==> config.mk <==
export PLATFORM = ihp-sg13g2
export DESIGN_NAME = range_fetcher
export DESIGN_NICKNAME = d
export VERILOG_FILES = /design/src/rtl/pagerank_pkg.sv /design/src/rtl/range_fetcher.sv
export SDC_FILE = /design/constraint.sdc
export NUM_CORES = 1
export LEC_CHECK = 0
export BUFFER_PORTS_ARGS = -buffer_cell sg13g2_buf_2
export CAP_MARGIN = 20
export CORE_AREA = 18 18 395 398
export DETAILED_ROUTE_END_ITERATION = 10
export DIE_AREA = 0 0 413 416
export PLACE_DENSITY = 0.6
export SYNTH_ARGS = -nofsm -noshare
export SYNTH_HDL_FRONTEND = slang
export SYNTH_SLANG_ARGS = --single-unit
==> constraint.sdc <==
create_clock -name clk -period 1.4 [get_ports clk]
set_clock_uncertainty 0.15 [all_clocks]
set_input_delay 0.28 -clock clk [delete_from_list [all_inputs] [get_ports clk]]
set_output_delay 0.28 -clock clk [all_outputs]
set_load 0.05 [all_outputs]
==> src/rtl/pagerank_pkg.sv <==
// -----------------------------------------------------------------------------
// pagerank_pkg
// Shared definitions for the pagerank fetch blocks:
//   - DEF_FULL_WIDTH / DEF_WIDTH : default memory line width and element width
//   - fetch_state_e              : range fetcher FSM state encoding
//   - window_bounds()            : exclusive end slot of the valid window in a line
// -----------------------------------------------------------------------------
package pagerank_pkg;

  localparam int DEF_FULL_WIDTH = 512;
  localparam int DEF_WIDTH      = 64;

  typedef enum logic [2:0] {
    IDLE    = 3'd0,
    ISSUE   = 3'd1,
    WAIT    = 3'd2,
    DELIVER = 3'd3,
    DONE    = 3'd4
  } fetch_state_e;

  // min(elems, base + remaining), evaluated so that a large remaining count
  // cannot wrap the 16-bit sum.
  function automatic logic [15:0] window_bounds(input logic [15:0] base,
                                                input logic [15:0] remaining,
                                                input logic [15:0] elems);
    logic [15:0] room_s;
    room_s = elems - base;
    if (remaining >= room_s) begin
      window_bounds = elems;
    end else begin
      window_bounds = base + remaining;
    end
  endfunction

endpackage

==> src/rtl/range_fetcher.sv <==
// -----------------------------------------------------------------------------
// range_fetcher
// Fetches the memory lines covering an element range [req_start, req_start+req_count)
// one line at a time and hands each line to the read buffer together with the
// window of valid element slots [out_base, out_bounds).
//
// Ports:
//   clk, rst_n              clock, synchronous active-low reset
//   req_valid/req_ready     range request handshake (ready only while idle)
//   req_start, req_count    first element index, number of elements
//   mem_ar*                 line read request (one outstanding at most)
//   mem_rvalid, mem_rdata   line read response
//   out_valid/out_ready     line + window handshake towards the read buffer
//   out_data/base/bounds    held line and its valid slot window
//   done                    one-cycle completion pulse
//   stat_lines, stat_stall  statistics (live only with RANGE_FETCHER_STATS_EN)
//
// Build option: define RANGE_FETCHER_STATS_EN to enable the statistics
// counters; otherwise both stat ports read as zero.
// -----------------------------------------------------------------------------
module range_fetcher
  import pagerank_pkg::*;
#(
  parameter int FULL_WIDTH = DEF_FULL_WIDTH,
  parameter int WIDTH      = DEF_WIDTH,
  parameter int ADDR_W     = 32
) (
  input  logic                  clk,
  input  logic                  rst_n,
  input  logic                  req_valid,
  output logic                  req_ready,
  input  logic [31:0]           req_start,
  input  logic [15:0]           req_count,
  output logic                  mem_arvalid,
  input  logic                  mem_arready,
  output logic [ADDR_W-1:0]     mem_araddr,
  input  logic                  mem_rvalid,
  input  logic [FULL_WIDTH-1:0] mem_rdata,
  output logic                  out_valid,
  input  logic                  out_ready,
  output logic [FULL_WIDTH-1:0] out_data,
  output logic [7:0]            out_base,
  output logic [7:0]            out_bounds,
  output logic                  done,
  output logic [31:0]           stat_lines,
  output logic [31:0]           stat_stall
);

  localparam int          E      = FULL_WIDTH / WIDTH;
  localparam int          BYTES  = FULL_WIDTH / 8;
  localparam int          OFF_W  = $clog2(BYTES);
  localparam int          LINE_W = ADDR_W - OFF_W;
  localparam logic [15:0] E16    = 16'(E);

  fetch_state_e      state_r;
  logic [LINE_W-1:0] line_r;
  logic [15:0]       base_r;
  logic [15:0]       rem_r;
  logic [15:0]       bounds_s;
  logic [15:0]       taken_s;
  logic [15:0]       rem_next_s;

  // Line index occupies the address bits above the line offset, so the line
  // counter wraps naturally with the address space.
  assign mem_araddr = {line_r, {OFF_W{1'b0}}};

  // Window of the current line and the count left after delivering it.
  always_comb begin
    bounds_s   = window_bounds(base_r, rem_r, E16);
    taken_s    = bounds_s - base_r;
    rem_next_s = rem_r - taken_s;
  end

  // Request sequencing: one line read at a time, each returned line is held
  // with its window until the read buffer takes it.
  always_ff @(posedge clk) begin
    if (!rst_n) begin
      state_r     <= IDLE;
      line_r      <= '0;
      base_r      <= 16'd0;
      rem_r       <= 16'd0;
      req_ready   <= 1'b1;
      mem_arvalid <= 1'b0;
      out_valid   <= 1'b0;
      done        <= 1'b0;
      out_data    <= '0;
      out_base    <= 8'd0;
      out_bounds  <= 8'd0;
    end else begin
      case (state_r)
        IDLE: begin
          if (req_valid) begin
            req_ready <= 1'b0;
            if (req_count != 16'd0) begin
              line_r      <= LINE_W'(req_start / 32'(E));
              base_r      <= 16'(req_start % 32'(E));
              rem_r       <= req_count;
              mem_arvalid <= 1'b1;
              state_r     <= ISSUE;
            end else begin
              // Empty range: complete without touching memory.
              done    <= 1'b1;
              state_r <= DONE;
            end
          end
        end
        ISSUE: begin
          if (mem_arready) begin
            mem_arvalid <= 1'b0;
            state_r     <= WAIT;
          end
        end
        WAIT: begin
          if (mem_rvalid) begin
            out_data   <= mem_rdata;
            out_base   <= base_r[7:0];
            out_bounds <= bounds_s[7:0];
            out_valid  <= 1'b1;
            state_r    <= DELIVER;
          end
        end
        DELIVER: begin
          if (out_ready) begin
            out_valid <= 1'b0;
            rem_r     <= rem_next_s;
            base_r    <= 16'd0;
            line_r    <= line_r + LINE_W'(1);
            if (rem_next_s != 16'd0) begin
              mem_arvalid <= 1'b1;
              state_r     <= ISSUE;
            end else begin
              done    <= 1'b1;
              state_r <= DONE;
            end
          end
        end
        DONE: begin
          done      <= 1'b0;
          req_ready <= 1'b1;
          state_r   <= IDLE;
        end
        default: begin
          state_r     <= IDLE;
          req_ready   <= 1'b1;
          mem_arvalid <= 1'b0;
          out_valid   <= 1'b0;
          done        <= 1'b0;
        end
      endcase
    end
  end

`ifdef RANGE_FETCHER_STATS_EN
  logic [31:0] stat_lines_r;
  logic [31:0] stat_stall_r;

  // Saturating counters: lines captured and cycles the read buffer held us off.
  always_ff @(posedge clk) begin
    if (!rst_n) begin
      stat_lines_r <= 32'd0;
      stat_stall_r <= 32'd0;
    end else begin
      if ((state_r == WAIT) && mem_rvalid && (stat_lines_r != 32'hFFFF_FFFF)) begin
        stat_lines_r <= stat_lines_r + 32'd1;
      end
      if (out_valid && !out_ready && (stat_stall_r != 32'hFFFF_FFFF)) begin
        stat_stall_r <= stat_stall_r + 32'd1;
      end
    end
  end

  assign stat_lines = stat_lines_r;
  assign stat_stall = stat_stall_r;
`else
  assign stat_lines = 32'd0;
  assign stat_stall = 32'd0;
`endif

endmodule

# After elaboration in Yosys (flattened, before gate mapping)
# Index checks and enable logic that the tools add are counted.
# totals
reg_bits	593
out_inout_bits	628
word_cells	84
# classes
n_addsub	5
n_lt_le_gt_ge	1
n_eq_ne	12
n_mux	36
bitwise_logic	4
reduce_logical	15
# op_table
cell	n
2-to-1 mux 16 bit	7
2-to-1 mux 26 bit	3
one-hot mux 16 bit (2 select lines)	2
one-hot mux 26 bit (2 select lines)	1
nonzero test 16 bit	2
subtractor 16 bit	2
adder 26 x 1 -> 26 bit, second input constant	1
2-to-1 mux 3 bit	6
adder 16 bit	1
>= comparator 16 bit	1
!= test 2 bit, second input constant	8
subtractor 4 x 16 -> 16 bit, first input constant	1
2-to-1 mux 1 bit	12
one-hot mux 3 bit (4 select lines)	1
AND reduction 4 bit	2
equality test 3 x 2 -> 1 bit, second input constant	2
one-hot mux 1 bit (3 select lines)	2
AND reduction 6 bit	1
OR reduction 3 bit	2
AND reduction 5 bit	1
inverter 1 bit	4
one-hot mux 1 bit (4 select lines)	1
AND reduction 2 bit	2
OR reduction 2 bit	2
6 further kinds	6

# Depth between registers and ports, before layout
# Gate-level depths: netlist of run 1.
# depth
ltp_word	9
ltp_mapped	11
depth_no_buf	6

# Worst setup path after synthesis of run 1
# OpenSTA, ideal clock, no wires.
# synth_timing
path_type	register to register
from	register line_r[2]
to	register line_r[20]
t_arrival_ps	1423
t_required_ps	1133
path_slack_ps	-290
stages_incl_launch_ff	10
period_less_slack_ps	1690
cell_sequence	dfrbpq_1 -> buf_4 -> nand4_1 -> buf_4 -> nor4_2 -> and4_1 -> buf_2 -> a21oi_1 -> nor4_1 -> and2_1
# synth_via
elab_chain_len	3
# synth_lines
element	line	text
start: declaration	range_fetcher.sv:56	logic [LINE_W-1:0] line_r;
start signal: assignment	range_fetcher.sv:95	line_r <= LINE_W'(req_start / 32'(E));
start signal: assignment	range_fetcher.sv:127	line_r <= line_r + LINE_W'(1);
adder 26 x 1 -> 26 bit	range_fetcher.sv:127	
2-to-1 mux 26 bit	range_fetcher.sv:123	if (out_ready) begin
one-hot mux 26 bit (2 select lines)	range_fetcher.sv:90	case (state_r)
# Every way passes these cells. The select of a mux whose other input is x is not followed.
# A chain may end at the register's enable or synchronous reset.

# Worst setup path in the final report of run 1
# layout_timing
from	register rem_r[13]
to	register mem_arvalid
# layout_via
elab_chain_len	7
# layout_lines
element	line	text
start: declaration	range_fetcher.sv:58	logic [15:0] rem_r;
start signal: assignment	range_fetcher.sv:97	rem_r <= req_count;
start signal: assignment	range_fetcher.sv:125	rem_r <= rem_next_s;
adder 16 bit / >= comparator 16 bit (equally long branches)	pagerank_pkg.sv:31, pagerank_pkg.sv:28	
2-to-1 mux 16 bit	pagerank_pkg.sv:28	if (remaining >= room_s) begin
subtractor 16 bit	range_fetcher.sv:70	taken_s = bounds_s - base_r;
subtractor 16 bit (*)	range_fetcher.sv:71	rem_next_s = rem_r - taken_s;
nonzero test 16 bit (*)	range_fetcher.sv:128	if (rem_next_s != 16'd0) begin
!= test 2 bit (no source line) (*)	-	
AND reduction 6 bit (no source line) (*)	-	
end signal: assignment	range_fetcher.sv:83	mem_arvalid <= 1'b0;
end signal: assignment	range_fetcher.sv:129	mem_arvalid <= 1'b1;
end signal: assignment	range_fetcher.sv:145	mem_arvalid <= 1'b0;
end: declaration	range_fetcher.sv:34	output logic mem_arvalid,
# Mark *: on every way between the ends. The rest lies on a longest branch, timed or not.

==> results of run 1 <==
## worst min-delay path: cells and delay by family
kind	cells	cell delay, ps
AOI/OAI and AO/OA	2	160
buffers and inverters	1	70
## flip-flops by register name, indices dropped and copies added (netlist names)
register and flops:
line_r 26, state_r 3, base_r 3, out_base 3
out_valid 1, req_ready 1, done 1, mem_arvalid 1
out_bounds 4, out_data 512, rem_r 16
## final timing paths
| path | to | depth (start not counted) | startpoint | slack [ps] |
|---|---|---|---|---|
| worst max-delay path | mem_arvalid | 7 | rem_r[13] | -110 |
| worst min-delay path | rem_r[3] | 3 | rst_n | 70 |
| worst max register to register | mem_arvalid | 7 | rem_r[13] | -110 |
| worst min register to register | out_data[249] | 2 | out_data[249] | 140 |
## cell usage after synthesis (2+ instances only)
library cell,n
or3_1,2
nor4_1,16
nor2b_1,4
nor3_2,3
xor2_1,4
a22oi_1,23
nor2_1,47
buf_1,189
and3_1,11
nand3_1,30
a21oi_1,556
buf_8,7
nand3b_1,6
nand2b_1,7
nor2_2,3
and2_1,18
nand2_2,2
or2_1,11
buf_4,19
and4_1,2
o21ai_1,61
a221oi_1,11
nor4_2,2
inv_1,17
dfrbpq_1,571
a21o_1,17
nand2_1,1072
buf_2,111
nand4_1,12
mux2_1,6
or4_1,3
nor3_1,26
## cells in the final DEF, fill, tap and decap left out, types with 18 or more instances in the layout
cell type,count
nand2_1,1060
buf_16,101
o21ai_1,61
nor2_1,44
nand3_1,30
buf_4,63
tiehi,571
buf_1,288
buf_2,1224
dfrbpq_2,20
dfrbpq_1,551
and2_1,18
tielo,79
dlygate4sd3_1,527
a22oi_1,23
a21oi_1,549
buf_8,92
## layer usage
metal,up-vias,track usage [%],share of wire (%),routed length (µm)
Metal3,951,19.95,45,76700
Metal1,14430,-,-,-
Metal4,30,0.9921,5.1,8705
Metal2,13490,29.25,50,85210
Metal5,-,0.07472,0.27,465
## power groups by stage
stage,Sequential (mW),Clock (mW),Combinational [mW]
2_1_floorplan,25.7,0,2.71
3_3_place_gp,24.1,0,7.34
3_5_place_dp,24.2,0,7.35
4_1_cts,24.0,15.6,8.40
5_1_grt,24.1,16.1,9.29
6_report,24.0,15.4,8.73
## logic make-up (layout without fill, tap and decap cells)
group,count (synthesis),in the layout,synth area share (%)
mux,7,7,0.2734
compound gates,668,668,13.21
buf+inv,345,2313,6.227
other cells,2,651,0.03081
xor+xnor,5,5,0.1540
simple gates,1278,1278,20.74
flops,571,571,59.37
## stage by stage
stage,setup slack [ps],hold slack (ps),setup TNS (ps),utilization [%],area (µm²)
3_3_place_gp,-296.1,131.3,-16710,45.56,64800
4_1_cts,-91.67,9.651,-690.8,54.90,78090
3_5_place_dp,-301.6,134.2,-38020,45.57,64820
5_1_grt,-201.7,1.320,-3422,55.36,78760
6_report,-109.5,73.11,-594.4,55.36,78760
2_1_floorplan,-146.2,148.7,-348.5,-,51990
## area by class of cell
| cell class | count | area (µm²) | share of cell area [%] |
|---|---|---|---|
| sequential | 571 | 28010 | 35.56 |
| timing repair buffer | 2197 | 25020 | 31.77 |
| multi-input combinational | 1958 | 16460 | 20.90 |
| tie | 650 | 4717 | 5.990 |
| clock buffer | 98 | 4445 | 5.644 |
| inverter | 18 | 99.79 | 0.1267 |
| antenna | 1 | 5.443 | 0.006911 |
## what timing repair did
action	CTS	global route
resized for setup	33	108
endpoints found under the hold margin	525	2
pin swaps	31	46
endpoints found under the setup margin	79	138
setup buffers	14	25
hold buffers	525	2
==> reports/qor.yml, run 1 <==
fin_crit_sh_pct: 107.8
die_h_um: 416
finalCriticalPeriod_ps: 1509
fmaxAchievable_mhz: 662.5
via_per_inst: 5.261
ant_nets: 0
critical_path.max_fanout: 3
cts.sinks: 571
finalPower_mw: 48.14
critical_path.cell_chain: "or4_1, or2_1, nor4_2, buf_2, a21oi_2, a221oi_1, mux2_2"
dp_hpwl_um: 132000
worst_pin_slew_ps: 241.4
switchingPower_mw: 10.80
totalWireLength_um: 171100
wl_per_cell_um: 31.14
violations: "fanout limit, setup timing"
cts_tree: "done"
overflow: 0
setup_violations: 21
grt_pass1_vias: 29370
portBuffers: 1111
avgSynthCellArea_um2: 16.38
clkSlewWorstSetupHoldPaths_ps: 30
ys.flop_type: "dfrbpq_1"
drc_errors: 0
grtUsageTotal_pct: 12.32
synth-seq-area-share_pct: 59.37
ios: 1194
drv_slew: 0
clk_latency_ps: 330
p_per_area_nw_per_um2: 611.3
die_area_um2: 171800
coreArea_um2: 142200
path_class: "register to register"
grt_max_degree: 17
critPathLaunchType: "register"
cp_num_buf_inv: 1
p_clk_share_pct: 32.0
syn2layout_area_growth_pct: 67.14
p_sw_share_pct: 22.43
status: "finished, violations left"
yosysWarningCount: 1
synthCells: 2876
setup_slack_ps: -109.5
drive_gt1_share_pct: 28.30
hp-class: "input port to register"
max_cap_violations: 0
combPwrFrac_pct: 18.1
cts-root-buf: "buf_16"
initialDrtViolationCount: 1776
h-tree-depth: 4
vias: 28900
netlist-cell-type-count: 39
grt_pass1_wl_um: 239000
syn_area_um2: 47120
netlist_top_cells_area: "dfrbpq_1, nand2_1, a21oi_1"
critPathTopFamily: "simple AND/OR/NAND/NOR gates"
nWellTaps: 0
antenna_found_initial: 6
final_cells: 5493
drv_fanout: 1
required_ps: 1450
yosys.area.top_type: "dfrbpq_1"
arrival_ps: 1560
die_w_um: 413
rows: 100
ys_ff_latch: 571
power.internal_mw: 37.34
dp.cells: 4835
rsz0062_at_grt: "yes"
p_leak_nw: 4614
drt_first_pass_iters: 5
fin_nets: 6051
gp_congestion: 0.6519
cts.path.max_buffers: 3
synth.top_cell.area_share_pct: 59.37
vdd_drop_max_mv: 22.62
seqPwrFrac_pct: 49.9
relSlewSlack_pct: 90.37
max_stage_delay_ps: 250
start_util_pct: 33.13
cts_buffers: 89
fillers: 7642
cpMaxStageDelayCell: "or4_1"
cp-end-kind: "register"
hold_violations: 0
No activity file was read; power rests on OpenSTA's default activity.
==> inputs of run 2 (changes only) <==
CORE_AREA = 18 18 390 393   (was 18 18 395 398)
DIE_AREA = 0 0 408 411   (was 0 0 413 416)
PLACE_DENSITY = 0.59   (was 0.6)
clock period = 1.5 ns   (was 1.4 ns; I/O delays follow)
==> run 2 against run 1 <==
  * Largest cell class unchanged
  * Sequential share of layout area increased by 0.40 points
  * Worst hold slack improved by 7.4 ps
  * The flow still finishes with violations (fanout limit, setup timing)
  * Critical path depth increased by 2
==> reports/qor.yml, run 2 (same netlist as run 1, synthesis figures left out) <==
drt_first_pass_iters: 5  # unchanged
largest_reg_flops: 512  # unchanged
setup_slack_ps: -19.09  # +90.38 ps
ios: 1194  # unchanged
wl_per_cell_um: 31.36  # +0.70%
drc_errors: 0  # unchanged
required_ps: 1550  # +100 ps
max_cap_violations: 0  # unchanged
critPathLaunchType: "register"
fmaxAchievable_mhz: 658.3  # -0.63%
fin_nets: 5983  # -1.1%
cts.sinks: 571  # unchanged
dp_hpwl_um: 133500  # +1.2%
r2r_cells: 9  # +2
critical_path.max_fanout: 5  # +2
violations: "fanout limit, setup timing"
portBuffers: 1111  # unchanged
vias: 28490  # -1.4%
grtUsageTotal_pct: 12.66  # +0.35 points
rsz0062_at_grt: "yes"
worst_pin_slew_ps: 225.4  # -16.07 ps
cp-end-kind: "register"
vdd_drop_max_mv: 27.33  # +21%
placed_cell_area_um2: 64410  # -0.64%
cts_buffers: 89  # unchanged
regMostFlops: "out_data"
totalWireLength_um: 170100  # -0.57%
coreArea_um2: 137600  # -3.2%
antenna_found_initial: 6  # unchanged
cts_tree: "done"
start_util_pct: 34.24  # +1.1 points
grt_pass1_wl_um: 240000  # +0.42%
die_w_um: 408  # -1.2%
rows: 98  # -2.0%
hp-class: "input port to register"
place_ws_ps: -267.8  # +33.84 ps
clk_latency_ps: 330  # about the same
grt_pass1_vias: 29220  # -0.50%
drive_gt1_share_pct: 27.25  # -1.0 points
fin_crit_sh_pct: 101.3  # -6.5 points
p_per_area_nw_per_um2: 574.3  # -6.0%
hold_violations: 0  # unchanged
largestRegisters: "out_data: 512 flops, line_r: 26 flops, rem_r: 16 flops"
via_per_inst: 5.252  # -0.17%
critPathLaunch: "rem_r[10]"
reg2reg_from: "rem_r[10]"
die_area_um2: 167700  # -2.4%
finalCriticalPeriod_ps: 1519  # +9.624 ps
initialDrtViolationCount: 1665  # -6.3%
final_area_um2: 77830  # -1.2%
h-tree-depth: 4  # unchanged
nWellTaps: 0  # unchanged
r2r-end: "rem_r[12]"
rrSetupSlack_ps: -20  # +90 ps
multi_input_area_um2: 16320  # -0.82%
status: "finished, violations left"
layout_common_cells: "buf_2, nand2_1, tiehi"
final_cells: 5424  # -1.3%
worstSetupEndpoint: "rem_r[12]"
antennaDiodeCount: 0  # -1
finalPower_mw: 44.70  # -7.1%
grt_max_degree: 17  # unchanged
p_leak_nw: 4383  # -5.0%
ant_nets: 0  # unchanged
syn2layout_area_growth_pct: 65.17
relSlewSlack_pct: 91.01  # +0.64 points
gp_congestion: 0.6358  # -2.5%
drv_fanout: 1  # unchanged
clkSlewWorstSetupHoldPaths_ps: 30  # about the same
dp.cells: 4785  # -1.0%
final_util_pct: 56.55  # +1.2 points
arrival_ps: 1570  # about the same
overflow: 0  # unchanged
path_class: "register to register"
holdWs_ps: 80.55  # +7.436 ps
tns_ps: -86.50  # +507.8 ps
holdPathStages: 3  # unchanged
drv_slew: 0  # unchanged
die_h_um: 411  # -1.2%
regArea_um2: 27990  # about the same
setup_violations: 8  # -62%
layout_commonest_cell: "buf_2"
fillers: 7273  # -4.8%
cts.path.max_buffers: 3  # unchanged
cts-root-buf: "buf_16"
## run 2: critical path, stage by stage, from the launching register on
cell      delay, ps
dfrbpq_1        170
or4_1           230
buf_1            90
nor3_2           80
nand4_1         140
buf_4           130
o21ai_1         160
buf_1           130
o21ai_1          70
nand3b_1         40
## run 2: metal layers
layer	vias to the layer above	GRT usage, %	wire length [µm]
Metal2	13270	30.14	84780
Metal1	14280	-	-
Metal5	-	0.04458	441
Metal3	894	20.60	76990
Metal4	46	0.7515	7892
## run 2: how the worst min path moves through the flow
stage / startpoint / slack [ps] / to
after floorplan: rem_r[15] / 150 / rem_r[15]
after global placement: out_data[88] / 130 / out_data[88]
after detailed placement: out_data[91] / 130 / out_data[91]
after global routing: req_start[18] / 20 / line_r[15]
after CTS: req_start[18] / 6 / line_r[15]
final: req_start[2] / 80 / base_r[2]
## run 2: what timing repair did
item                       4_1_cts  5_1_grt
hold buffers                   520        0
setup endpoints to repair       83      314
resized for setup               16       54
hold endpoints to repair       520        0
pin swaps                        4       18
setup buffers                    3       18
## run 2: power breakdown
part           total [mW]  internal (mW)  switching (mW)
clock network        14.4           9.48            4.89
logic                7.91           3.15            4.76
registers            22.4           22.0           0.383
total                44.7           34.7            10.0
## run 2: cell type report
cell class | count | area share (%)
sequential | 571 | 35.97
timing repair buffer | 2129 | 31.16
multi-input combinational | 1958 | 20.97
tie | 650 | 6.061
clock buffer | 98 | 5.712
inverter | 18 | 0.1282
==> inputs of run 3 (changes only) <==
CORE_AREA = 20 20 392 395   (was 18 18 390 393)
DIE_AREA = 0 0 412 415   (was 0 0 408 411)
==> run 3 against run 2 <==
  * Largest cell class unchanged
  * Critical path type unchanged
  * The run ends with fanout limit unresolved
  * Sequential power about the same
  * Largest power group unchanged
  * Via count increased by 1.1%
  * Register-to-register slack improved by 30 ps
==> reports/qor.yml, run 3 (same netlist as run 1, synthesis figures left out) <==
status: "finished, violations left"
violations: "fanout limit"
vias: 28800  # +1.1%
fmaxAchievable_mhz: 673.8  # +2.4%
coreArea_um2: 137600  # unchanged
drive_gt1_share_pct: 27.62  # +0.37 points
cts.path.max_buffers: 3  # unchanged
clk_latency_ps: 340  # about the same
fin_crit_sh_pct: 98.95  # -2.3 points
setup_slack_ps: 15.80  # +34.89 ps
drv_slew: 0  # unchanged
vdd_drop_max_mv: 22.51  # -18%
rows: 98  # unchanged
regArea_um2: 28000  # about the same
finalPower_mw: 44.80  # +0.22%
largest_reg_flops: 512  # unchanged
drv_fanout: 1  # unchanged
grt_pass1_wl_um: 245300  # +2.2%
rsz0062_at_grt: "yes"
setup_violations: 0  # -8
syn2layout_area_growth_pct: 65.19  # about the same
final_area_um2: 77840  # about the same
regMostFlops: "out_data"
h-tree-depth: 4  # unchanged
ant_nets: 0  # unchanged
max_stage_delay_ps: 240  # about the same
initialDrtViolationCount: 1725  # +3.6%
layout_commonest_cell: "buf_2"
fin_nets: 5990  # +0.12%
critical_path.cell_chain: "or4_1, or2_1, nor4_2, buf_2, a21oi_2, a221oi_1, mux2_2"
critical_path.max_fanout: 3  # -2
nWellTaps: 0  # unchanged
drc_errors: 0  # unchanged
wl_per_cell_um: 32.13  # +2.5%
grt_max_degree: 17  # unchanged
worstSetupPathDepth: 7  # -2
placed_cell_area_um2: 64420  # about the same
multi_input_area_um2: 16360  # +0.23%
grtUsageTotal_pct: 12.75  # +0.083 points
critPathLaunchType: "register"
cts-root-buf: "buf_16"
layout_common_cells: "buf_2, nand2_1, tiehi"
dp_hpwl_um: 135900  # +1.8%
gp_congestion: 0.6625  # +4.2%
max_cap_violations: 0  # unchanged
finalCriticalPeriod_ps: 1484  # -34.89 ps
cts_tree: "done"
hp-class: "input port to register"
cts.sinks: 571  # unchanged
portBuffers: 1111  # unchanged
antennaDiodeCount: 0  # unchanged
via_per_inst: 5.303  # +0.96%
holdPathStages: 3  # unchanged
cp-end-kind: "register"
ios: 1194  # unchanged
start_util_pct: 34.24  # unchanged
drt_first_pass_iters: 4  # -1
p_per_area_nw_per_um2: 575.5  # +0.20%
totalWireLength_um: 174500  # +2.6%
overflow: 0  # unchanged
die_h_um: 415  # +0.97%
place_ws_ps: -414.1  # -146.3 ps
die_w_um: 412  # +0.98%
r2r_cells: 7  # -2
cpMaxStageDelayCell: "or4_1"
fillers: 7279  # +0.082%
antenna_found_initial: 0  # -6
required_ps: 1570  # +20 ps
relSlewSlack_pct: 90.32  # -0.69 points
p_leak_nw: 4380  # about the same
hold_violations: 0  # unchanged
cts_buffers: 89  # unchanged
path_class: "register to register"
clkSlewWorstSetupHoldPaths_ps: 20  # about the same
worst_pin_slew_ps: 242.7  # +17.38 ps
critPathTopFamily: "simple AND/OR/NAND/NOR gates"
die_area_um2: 171000  # +2.0%
largestRegisters: "out_data: 512 flops, line_r: 26 flops, rem_r: 16 flops"
arrival_ps: 1550  # -20 ps
cp_num_buf_inv: 1  # -2
grt_pass1_vias: 29230  # +0.024%
-- run 3: metrics by stage --
step                      hold slack, ps  util, %  std cells  TNS (ps)
after detailed placement           134.9    46.81       4804    -28720
after CTS                          1.868    56.35       5426         0
after global placement             131.0    46.76       4796     -7157
after floorplan                    148.7        -       3524    -92.27
final                              70.19    56.56       5431         0
after global routing               10.11    56.56       5431    -463.9
-- run 3: path summary, 6_finish.rpt --
check                                   start             to  slack, ps
worst max-delay path                rem_r[10]    mem_arvalid         20
worst min register to register  out_data[339]  out_data[339]        140
worst min-delay path                    rst_n       rem_r[3]         70
worst max register to register      rem_r[10]    mem_arvalid         20
-- run 3: where the power goes --
group          internal [mW]  switching, mW
clock                   9.48           4.88
sequential              22.0          0.387
combinational           3.20           4.82
total                   34.7           10.1
-- run 3: worst reg2reg max path: stages, from the launching register on --
cell,delay [ps]
dfrbpq_1,170
or4_1,240
or2_1,140
nor4_2,130
buf_2,120
a21oi_2,60
a221oi_1,150
mux2_2,210
-- run 3: final cells by class --
cell class / count / area share (%)
Inverter: 18 / 0.1282
Timing Repair Buffer: 2136 / 31.11
Tie cell: 650 / 6.060
Sequential cell: 571 / 35.97
Clock buffer: 98 / 5.711
Multi-Input combinational cell: 1958 / 21.02
-- run 3: timing repair --
item | in CTS | in global routing
gates resized for setup | 30 | 56
setup endpoints to repair | 141 | 129
endpoints found under the hold margin | 522 | 0
hold buffers | 522 | 0
pin swaps | 5 | 21
setup buffers | 4 | 5
-- run 3: layer usage --
| metal | wire (µm) | up-vias | part of all wire [%] | GRT usage [%] |
|---|---|---|---|---|
| Metal1 | - | 14290 | - | - |
| Metal2 | 87100 | 13540 | 50 | 30.61 |
| Metal3 | 79610 | 958 | 46 | 20.95 |
| Metal4 | 7643 | 12 | 4.4 | 0.3995 |
| Metal5 | 163 | - | 0.093 | 0 |
